## src/rtl/cookie_spawner_if.sv

```systemverilog
// Player-facing bus of the cookie spawner.
// The game controller drives the master side; the spawner is the slave.
interface cookie_spawner_if;
    logic        en;
    logic [15:0] rnd_number;
    logic [7:0]  btn;
    logic [7:0]  cookie;
    logic [7:0]  score;
    logic [1:0]  lives;
    logic        hit;
    logic        miss;
    logic        game_over;

    modport master (
        output en, rnd_number, btn,
        input  cookie, score, lives, hit, miss, game_over
    );

    modport slave (
        input  en, rnd_number, btn,
        output cookie, score, lives, hit, miss, game_over
    );
endinterface

```

## src/rtl/cookie_spawner.sv

```systemverilog
// Whack-a-cookie round controller.
// It shows one cookie per round, scores presses and counts down lives.
module cookie_spawner #(
    parameter int unsigned GAP_CYCLES     = 16,
    parameter int unsigned TIMEOUT_CYCLES = 64
) (
    input logic             clk,
    input logic             rst_n,
    cookie_spawner_if.slave bus
);
    typedef enum logic [1:0] {GAP, SHOW, OVER} state_t;

    localparam logic [15:0] GAP_LAST = 16'(GAP_CYCLES - 1);
    localparam logic [15:0] TO_LAST  = 16'(TIMEOUT_CYCLES - 1);

    state_t      state_q, state_d;
    logic [15:0] cnt_q, cnt_d;
    logic [2:0]  prev_q, prev_d;
    logic [2:0]  slot;
    logic [7:0]  btn_q;
    logic [7:0]  press;
    logic [7:0]  cookie_q, cookie_d;
    logic [7:0]  score_q, score_d;
    logic [1:0]  lives_q, lives_d;
    logic        hit_q, hit_d;
    logic        miss_q, miss_d;
    logic        wrong, right;
    logic        unused_rnd;

    assign unused_rnd = ^bus.rnd_number[15:3];

    always_comb begin
        state_d  = state_q;
        cnt_d    = cnt_q;
        prev_d   = prev_q;
        cookie_d = cookie_q;
        score_d  = score_q;
        lives_d  = lives_q;
        hit_d    = 1'b0;
        miss_d   = 1'b0;
        press    = bus.btn & ~btn_q;
        wrong    = |(press & ~cookie_q);
        right    = |(press & cookie_q);
        slot     = bus.rnd_number[2:0];
        if (slot == prev_q)
            slot = prev_q + 3'd1;

        unique case (state_q)
            GAP: begin
                if (cnt_q == GAP_LAST) begin
                    state_d  = SHOW;
                    cnt_d    = 16'd0;
                    cookie_d = 8'd1 << slot;
                    prev_d   = slot;
                end else begin
                    cnt_d = cnt_q + 16'd1;
                end
            end
            SHOW: begin
                // A stray press beats a correct one in the same cycle.
                if (wrong || (!right && cnt_q == TO_LAST)) begin
                    miss_d   = 1'b1;
                    cookie_d = 8'd0;
                    cnt_d    = 16'd0;
                    lives_d  = lives_q - 2'd1;
                    state_d  = (lives_q == 2'd1) ? OVER : GAP;
                end else if (right) begin
                    hit_d    = 1'b1;
                    cookie_d = 8'd0;
                    cnt_d    = 16'd0;
                    state_d  = GAP;
                    if (score_q != 8'hFF)
                        score_d = score_q + 8'd1;
                end else begin
                    cnt_d = cnt_q + 16'd1;
                end
            end
            OVER: begin
                cookie_d = 8'd0;
            end
            default: begin
                state_d = GAP;
            end
        endcase
    end

    always_ff @(posedge clk or negedge rst_n) begin
        if (!rst_n) begin
            state_q  <= GAP;
            cnt_q    <= 16'd0;
            prev_q   <= 3'd0;
            btn_q    <= 8'd0;
            cookie_q <= 8'd0;
            score_q  <= 8'd0;
            lives_q  <= 2'd3;
            hit_q    <= 1'b0;
            miss_q   <= 1'b0;
        end else if (bus.en) begin
            state_q  <= state_d;
            cnt_q    <= cnt_d;
            prev_q   <= prev_d;
            btn_q    <= bus.btn;
            cookie_q <= cookie_d;
            score_q  <= score_d;
            lives_q  <= lives_d;
            hit_q    <= hit_d;
            miss_q   <= miss_d;
        end else begin
            hit_q  <= 1'b0;
            miss_q <= 1'b0;
        end
    end

    assign bus.cookie    = cookie_q;
    assign bus.score     = score_q;
    assign bus.lives     = lives_q;
    assign bus.hit       = hit_q;
    assign bus.miss      = miss_q;
    assign bus.game_over = (state_q == OVER);
endmodule

```

## src/flat_wrapper.sv

```systemverilog
// flat-port wrapper written by rule: the top's interface ports become plain ports
module cookie_spawner_flat 
#(
    parameter int unsigned GAP_CYCLES     = 16,
    parameter int unsigned TIMEOUT_CYCLES = 64
)
  (clk, rst_n, bus_en, bus_rnd_number, bus_btn, bus_cookie, bus_score, bus_lives, bus_hit, bus_miss, bus_game_over);
  cookie_spawner_if bus_i ();
  input logic clk;
  input logic rst_n;
  input wire logic [$bits(bus_i.en)-1:0] bus_en;
  input wire logic [$bits(bus_i.rnd_number)-1:0] bus_rnd_number;
  input wire logic [$bits(bus_i.btn)-1:0] bus_btn;
  output wire logic [$bits(bus_i.cookie)-1:0] bus_cookie;
  output wire logic [$bits(bus_i.score)-1:0] bus_score;
  output wire logic [$bits(bus_i.lives)-1:0] bus_lives;
  output wire logic [$bits(bus_i.hit)-1:0] bus_hit;
  output wire logic [$bits(bus_i.miss)-1:0] bus_miss;
  output wire logic [$bits(bus_i.game_over)-1:0] bus_game_over;
  assign bus_i.en = bus_en;
  assign bus_i.rnd_number = bus_rnd_number;
  assign bus_i.btn = bus_btn;
  assign bus_cookie = bus_i.cookie;
  assign bus_score = bus_i.score;
  assign bus_lives = bus_i.lives;
  assign bus_hit = bus_i.hit;
  assign bus_miss = bus_i.miss;
  assign bus_game_over = bus_i.game_over;
  cookie_spawner #(.GAP_CYCLES(GAP_CYCLES), .TIMEOUT_CYCLES(TIMEOUT_CYCLES)) u_core (.clk(clk), .rst_n(rst_n), .bus(bus_i));
endmodule
```

## config.mk

```make
export PLATFORM = ihp-sg13g2
export DESIGN_NAME = cookie_spawner_flat
export DESIGN_NICKNAME = d
export VERILOG_FILES = /design/src/rtl/cookie_spawner_if.sv /design/src/rtl/cookie_spawner.sv /design/src/flat_wrapper.sv
export SDC_FILE = /design/constraint.sdc
export NUM_CORES = 1
export LEC_CHECK = 0
export CAP_MARGIN = 40
export CORE_MARGIN = 22
export CORE_UTILIZATION = 45
export CTS_CLUSTER_SIZE = 4
export DETAILED_ROUTE_END_ITERATION = 8
export DONT_BUFFER_PORTS = 1
export SETUP_SLACK_MARGIN = 0.2
export SYNTH_ARGS = -nofsm -noshare
export SYNTH_HDL_FRONTEND = slang
export SYNTH_SLANG_ARGS = --single-unit
export TNS_END_PERCENT = 20
```

## constraint.sdc

```tcl
create_clock -name clk -period 1.9 [get_ports clk]
set_input_delay 0.19 -clock clk [delete_from_list [all_inputs] [get_ports clk]]
set_output_delay 0.19 -clock clk [all_outputs]
set_load 0.01 [all_outputs]
```

==> results of run 1 <==
[power by group]
| part | total [mW] | switching (mW) | internal, mW |
|---|---|---|---|
| clock network | 0.419 | 0.233 | 0.186 |
| logic | 0.521 | 0.305 | 0.215 |
| registers | 1.84 | 0.164 | 1.68 |
[sequential cells by signal, indices dropped and copies added (netlist names)]
name	cells
u_core.prev_q	3
u_core.btn_q	8
u_core.bus.lives	2
u_core.cnt_q	16
u_core.bus.cookie	8
u_core.state_q	2
u_core.bus.hit	1
u_core.bus.miss	1
u_core.bus.score	8
[final cells by class]
class	instances	share of cell area [%]
Clock buffer	9	2.59
Clock inverter	7	0.756
Inverter	22	2.38
Multi-Input combinational cell	204	44.8
Sequential cell	49	47.6
Timing Repair Buffer	13	1.87
[layout by cell type (no fill, tap or decap), types with 2 or more instances in the layout]
master / instances
a21o_1: 2
a21oi_1: 16
a22oi_1: 11
and2_1: 4
and3_1: 3
and4_1: 7
buf_1: 13
buf_4: 9
dfrbpq_1: 49
inv_1: 29
mux2_1: 14
nand2_1: 19
nand2b_1: 2
nand3_1: 25
nand4_1: 20
nor2_1: 14
nor2b_1: 9
nor3_1: 9
nor4_1: 4
nor4_2: 5
o21ai_1: 10
xnor2_1: 11
xor2_1: 13
[worst min path at each step]
stage / endpoint / cells after the start / startpoint / slack, ns
final: u_core.cnt_q[0] / 0 / rst_n / 0.06
after floorplan: u_core.bus.lives[0] / 1 / u_core.bus.lives[0] / 0.27
after global routing: u_core.state_q[0] / 0 / rst_n / 0.05
after CTS: u_core.btn_q[3] / 1 / bus_btn[3] / 0.07
after global placement: u_core.bus.lives[0] / 1 / u_core.bus.lives[0] / 0.29
after detailed placement: u_core.bus.lives[1] / 1 / u_core.bus.lives[1] / 0.29
[cells by family after synthesis]
kind of cell    Yosys count  share of synthesized area [%]
simple gates            127                           25.8
flops                    49                           48.7
compound gates           39                           7.72
buf+inv                  35                           5.56
xor+xnor                 24                           7.06
mux                      14                           5.15
[worst max-delay path, delay by kind of cell, from the launching register on]
kind,cells,cell delay (ns)
xor gates and xnor gates,1,0.14
AOI/OAI and AO/OA,1,0.13
DFF,1,0.26
and+or+nand+nor,2,0.50
buffers and inverters,2,0.27
[metal layers]
layer   routed length (um)  share of wire (%)  global-route usage (%)  vias up
Metal3                3570                 44                    8.08       29
Metal5                   0                  0                       0        -
Metal4                 139                1.7                       0        0
Metal2                4460                 55                    13.8      934
Metal1                   -                  -                       -     1091
==> summary.txt, run 1 <==
Yosys
  • Largest cells by area after synthesis: dfrbpq_1, mux2_1, nand3_1
  • Synth unique cells: 30
  • Main synth FF type: dfrbpq_1
  • Synth warn: 1
  • Seq/Total Area, Yosys: 48.7%
  • Post-synthesis cell count: 288
  • Most numerous cell in the Yosys netlist: dfrbpq_1
  • Post-Synthesis Net Count: 315
  • Area share of the largest cell type after synthesis: between 40% and 50%
  • Commonest cells in the netlist: dfrbpq_1, nand3_1, inv_1, nand4_1, nand2_1
  • Synth Area per Inst: 17.1 um^2
  • Seq cells post-synth: 49
  • Mapped Area: between 0.004 and 0.005 mm^2
  • Cell taking the most area after synthesis: dfrbpq_1

STA
  • Setup_tns: 0 ns
  • Final Hold Viols: 0
  • Final setup fails: 0
  • Final Worst Setup Slack: ~0.48 ns
  • Fin Hold WS: 0.0555 ns
  • Max Fclk: 702 MHz
  • Max Clock Skew: just under 0.006 ns
  • Max_slew headroom: 84.1%
  • RSZ-0062 raised after global routing: false
  • Crit share post-route: 75.0%
  • Final Critical Period: 1.42 ns
  • Fin. max-slew vios: 0
  • Max-fanout violation count: 0
  • Worst-Margin Slew: 0.399 ns

Clock network
  • Post-CTS Setup Inserts: 0
  • # hold bufs at CTS: 0
  • Worst-Skew Late Latency: 0.24 ns
  • Buffer depth of the longest clock path: 2
  • # H-tree levels: 3
  • Clk slew on worst S/H paths: 0.05 ns
  • Clk sink count: 49
  • Post-CTS sizing: 0
  • CTS Root Buffer Type: buf_4
  • Cts bufs inserted: 9
  • CTS tree: built

GRT
  • Global-route wire length before repair: 13000 um
  • Gr ovfl total: 0
  • Number of global-route vias before repair: 2063
  • All-Layer GR Usage: 5.30%
  • Initial antenna violation count: 0
  • Largest net degree at the start of global routing: 50

Job
  • Max-cap violations: 0

Pwr
  • Tot Pwr: roughly 2.8 mW
  • Leakage: about 370 nW
  • Peak VDD IR: 3.89 mV
  • Cell area power density: 551 mW/mm^2

Critical path
  • Crit-path slowest cell: nand4_1
  • Crit. Startpoint: u_core.bus.cookie[0]
  • Setup crit end: u_core.bus.score[1]
  • Crit path DAT: around 1.5 ns
  • Startpoint types: register
  • CP Cell Sequence: inv_1, a22oi_1, nand4_1, buf_1, nor4_1, xor2_1
  • Delay of the slowest critical-path stage: approximately 0.30 ns
  • Crit path capture type: register
  • FF-to-FF End: u_core.bus.score[1]
  • CP max FO: 6
  • R2R Setup Slk: 0.48 ns
  • Crit path kind: reg -> reg
  • CP required: 2.01 ns
  • Worst R2R Start: u_core.bus.cookie[0]
  • Reg2reg path depth: 6

Detailed routing
  • Vias per cell: just under 7
  • Drc violations: 0
  • Drt total wl: around 8000 um
  • Routed Antenna Nets: 0
  • DRT iter0 DRCs: 102
  • Via count: just over 2000
  • TritonRoute pass-1 iters: 4
  • Average wire per standard cell: 26.9 um

Min path
  • Worst Hold Class: in -> async

Floorplanning
  • Initial Utilization: roughly 46%
  • IO Pins: 48
  • Core Area: 0.0106 mm^2
  • Die height: 149 um
  • Row cnt: 27
  • Die area: roughly 0.022 mm^2
  • Die Wd: 149 um
  • Num tapcells: 0

Layout
  • Area grow syn2layout: 2.21%
  • # diodes: 0
  • Area of the multi-input gates: 0.00226 mm^2
  • Fin util: a little under half
  • Final nets: 326
  • FF/Latch Area: 0.00240 mm^2
  • Final cell count without fillers: ~300
  • Share of layout cells above drive strength 1: approximately 6.3%
  • Fillers: 627
  • Final non-filler cell area: 0.00504 mm^2

Placement
  • Port bufs: 0
  • Placed cell areas: 0.00487 mm^2
  • Placed insts: 288
  • Pre-CTS setup slack: slightly above 0.5 ns
  • Routability congestion estimate: 0.468
  • DP HPWL: 6060 um

Status
  • Outcome: completed
Note: power is estimated with default switching activity, not from simulation.
==> run 2, diff against run 1 <==
ABC_AREA = 1   (was default)
clock period = 1.1 ns   (was 1.9 ns; I/O delays follow)
==> run 2 against run 1 <==
Net effect: the flow now finishes with violations (fanout limit, setup timing); die area shrank 4.8%; clock-buffer cell count is the same; via count grew 16%; fmax grew 7.7%; clock power grew 71%; synthesized cell count grew 5.6%; global-route usage grew 0.47 points; sequential cell count is the same; total power grew 81%; critical path depth grew 6; hold slack gained 0.053 ns; critical path type unchanged; largest cell class unchanged.
==> summary.txt, run 2 <==
Status
  • Outcome: finished with violations (was completed)
  • Failing checks: fanout limit, setup timing

Layout
  • Share of layout cells above drive strength 1: 19.2% (was 6.25%)
  • Largest register FFs: 16 (unchanged)
  • Area grow syn2layout: 30.2% (was 2.21%)
  • Fin util: 60.4% (was 47.4%)
  • Reg with most FFs: u_core.cnt_q (unchanged)
  • Final nets: 465 (was 326)
  • Final non-filler cell area: 0.00599 mm^2 (was 0.00504 mm^2)
  • Most frequent cells in the layout: buf_1, inv_1, nand2_1 (was dfrbpq_1, inv_1, nand3_1)
  • # diodes: 0 (unchanged)
  • Commonest non-fill, non-tap cell in the layout: buf_1 (was dfrbpq_1)
  • Fillers: 555 (was 627)

Yosys
  • Post-synthesis cell count: 304 (was 288)
  • Synth warn: 1 (unchanged)
  • Main synth FF type: dfrbpq_1 (unchanged)
  • Synth Area per Inst: 15.1 um^2 (was 17.1 um^2)
  • Largest cells by area after synthesis: dfrbpq_1, nand2_1, o21ai_1 (was dfrbpq_1, mux2_1, nand3_1)
  • Synth unique cells: 26 (was 30)
  • Mapped Area: 0.00460 mm^2 (was 0.00493 mm^2)
  • Seq/Total Area, Yosys: 52.2% (was 48.7%)
  • Cell taking the most area after synthesis: dfrbpq_1 (unchanged)
  • Commonest cells in the netlist: dfrbpq_1, nand2_1, inv_1, o21ai_1, nor2_1 (was dfrbpq_1, nand3_1, inv_1, nand4_1, nand2_1)
  • Post-Synthesis Net Count: 331 (was 315)
  • Most numerous cell in the Yosys netlist: dfrbpq_1 (unchanged)
  • Seq cells post-synth: 49 (unchanged)
  • Area share of the largest cell type after synthesis: 52.2% (was 48.7%)

Min path
  • Hold-critical path depth: 3
  • WHS Endpoint: u_core.state_q[0]
  • Worst hold path startpoint: bus_en
  • Worst Hold Class: in -> reg (was in -> async)

Clock network
  • Clk slew on worst S/H paths: 0.05 ns (about the same)
  • Worst-Skew Late Latency: 0.23 ns (was 0.24 ns)
  • Buffer depth of the longest clock path: 2 (unchanged)
  • CTS Root Buffer Type: buf_4 (unchanged)
  • # H-tree levels: 3 (unchanged)
  • Clk sink count: 49 (unchanged)
  • CTS tree: built (unchanged)
  • Cts bufs inserted: 9 (unchanged)

Critical path
  • Startpoint types: register (unchanged)
  • CP max FO: 3 (was 6)
  • Crit path DAT: 1.44 ns (was 1.53 ns)
  • Crit path kind: reg -> reg (unchanged)
  • CP required: 1.21 ns (was 2.01 ns)
  • Worst R2R Start: u_core.btn_q[4] (was u_core.bus.cookie[0])
  • Reg2reg path depth: 12 (was 6)
  • Crit path capture type: register (unchanged)
  • FF-to-FF End: u_core.cnt_q[4] (was u_core.bus.score[1])
  • R2R Setup Slk: -0.22 ns (was 0.48 ns)

STA
  • Max-fanout violation count: 1 (was 0)
  • Worst-Margin Slew: 0.899 ns (was 0.399 ns)
  • Final Hold Viols: 0 (unchanged)
  • Fin. max-slew vios: 0 (unchanged)
  • Max Fclk: 756 MHz (was 702 MHz)
  • Final Critical Period: 1.32 ns (was 1.42 ns)
  • Final Worst Setup Slack: -0.223 ns (was 0.475 ns)
  • Final setup fails: 73 (was 0)
  • Max_slew headroom: 64.1% (was 84.1%)
  • RSZ-0062 raised after global routing: true (was false)
  • Max Clock Skew: 0.00587 ns (was 0.00589 ns)
  • Crit share post-route: 120% (was 75.0%)

Floorplanning
  • Num tapcells: 0 (unchanged)
  • Row cnt: 26 (was 27)
  • IO Pins: 48 (unchanged)
  • Initial Utilization: 46.4% (about the same)
  • Core Area: 0.00991 mm^2 (was 0.0106 mm^2)
  • Die area: 0.0210 mm^2 (was 0.0221 mm^2)
  • Die height: 145 um (was 149 um)
  • Die Wd: 145 um (was 149 um)

Placement
  • Placed cell areas: 0.00529 mm^2 (was 0.00487 mm^2)
  • Routability congestion estimate: 0.499 (was 0.468)
  • DP HPWL: 6180 um (was 6060 um)
  • Port bufs: 0 (unchanged)

Detailed routing
  • DRT iter0 DRCs: 126 (was 102)
  • Vias per cell: 5.37 (was 6.76)
  • Routed Antenna Nets: 0 (unchanged)
  • TritonRoute pass-1 iters: 4 (unchanged)
  • Drt total wl: 9070 um (was 8170 um)
  • Drc violations: 0 (unchanged)
  • Average wire per standard cell: 20.5 um (was 26.9 um)
  • Via count: 2380 (was 2054)

GRT
  • Global-route wire length before repair: 13800 um (was 13000 um)
  • Number of global-route vias before repair: 2304 (was 2063)
  • All-Layer GR Usage: 5.77% (was 5.30%)
  • Gr ovfl total: 0 (unchanged)
  • Largest net degree at the start of global routing: 36 (was 50)
  • Initial antenna violation count: 0 (unchanged)

Pwr
  • Leakage: 272 nW (was 368 nW)
  • Peak VDD IR: 15.9 mV (was 3.89 mV)
  • Cell area power density: 841 mW/mm^2 (was 551 mW/mm^2)

Job
  • Max-cap violations: 0 (unchanged)
-- run 2: cell count changes after synthesis, moves of 11 or more --
cell | before | now
nor2_1 | 14 | 25
nand2_1 | 19 | 48
nand4_1 | 20 | 6
inv_1 | 22 | 47
mux2_1 | 14 | 1
o21ai_1 | 10 | 29
-- run 2: worst max path at each step --
stage | from | depth (start not counted) | end
3_5_place_dp | u_core.btn_q[1] | 12 | u_core.bus.score[4]
6_report | u_core.btn_q[4] | 12 | u_core.cnt_q[4]
5_1_grt | u_core.btn_q[4] | 12 | u_core.cnt_q[4]
3_3_place_gp | u_core.btn_q[1] | 12 | u_core.bus.score[4]
2_1_floorplan | u_core.cnt_q[1] | 10 | u_core.cnt_q[15]
4_1_cts | u_core.cnt_q[13] | 11 | u_core.bus.cookie[6]
-- run 2: logic make-up (layout without fill, tap and decap cells) --
kind of cell           Yosys count  in the layout  synth area share, %
buffers and inverters           51            190                 6.79
flip-flops                      49             49                 52.2
AO/OA/AOI/OAI                   41             41                 8.21
AND/OR/NAND/NOR                148            148                 28.0
XOR/XNOR                        14             14                 4.42
multiplexers                     1              1                0.395
-- run 2: routing by layer --
layer / wire [um] / vias to the layer above / global-route usage, %
Metal5: 0 / - / 0
Metal4: 236 / 0 / 0.0872
Metal3: 3820 / 42 / 8.87
Metal2: 5020 / 1040 / 14.9
Metal1: - / 1298 / -
-- run 2: power by group --
group / switching [mW] / internal [mW]
Combinational: 0.667 / 0.598
Clock: 0.395 / 0.321
Sequential: 0.144 / 2.91
Total: 1.21 / 3.83
-- run 2: layout make-up --
class	instances	area, um^2	share of cell area [%]
clock buffer	9	131	2.18
clock inverter	7	38.1	0.637
timing repair buffer	126	1090	18.2
inverter	48	290	4.85
sequential	49	2420	40.5
multi-input combinational	204	2020	33.7
-- run 2: what timing repair did --
| action | 4_1_cts | 5_1_grt |
|---|---|---|
| hold endpoints to repair | 17 | 32 |
| hold buffers | 11 | 2 |
| endpoints found under the setup margin | 42 | 44 |
| pin swaps | 15 | 12 |
| setup buffers | 7 | 12 |
| gates resized for setup | 20 | 30 |
-- run 2: critical path: stages, from the launching register on --
cell	delay (ns)
dfrbpq_1	0.20
inv_2	0.04
nand3_1	0.05
nand2_2	0.06
nor3_2	0.07
nand4_1	0.13
buf_2	0.13
nor2_2	0.10
inv_2	0.05
buf_1	0.07
o21ai_1	0.12
nand3b_1	0.13
nand2_1	0.05
-- run 2: stage by stage --
step                setup slack, ns  instances  hold WS [ns]  setup TNS, ns  power, mW
floorplan                    -0.184        304         0.206          -1.52       3.75
global placement             -0.157        392         0.202          -4.12       4.13
detailed placement           -0.194        392         0.206          -4.84       4.16
CTS                          -0.145        426      0.000445          -4.01       4.97
global route                 -0.284        443        0.0971         -12.29       5.30
finish                       -0.223        443         0.108          -7.73       5.03
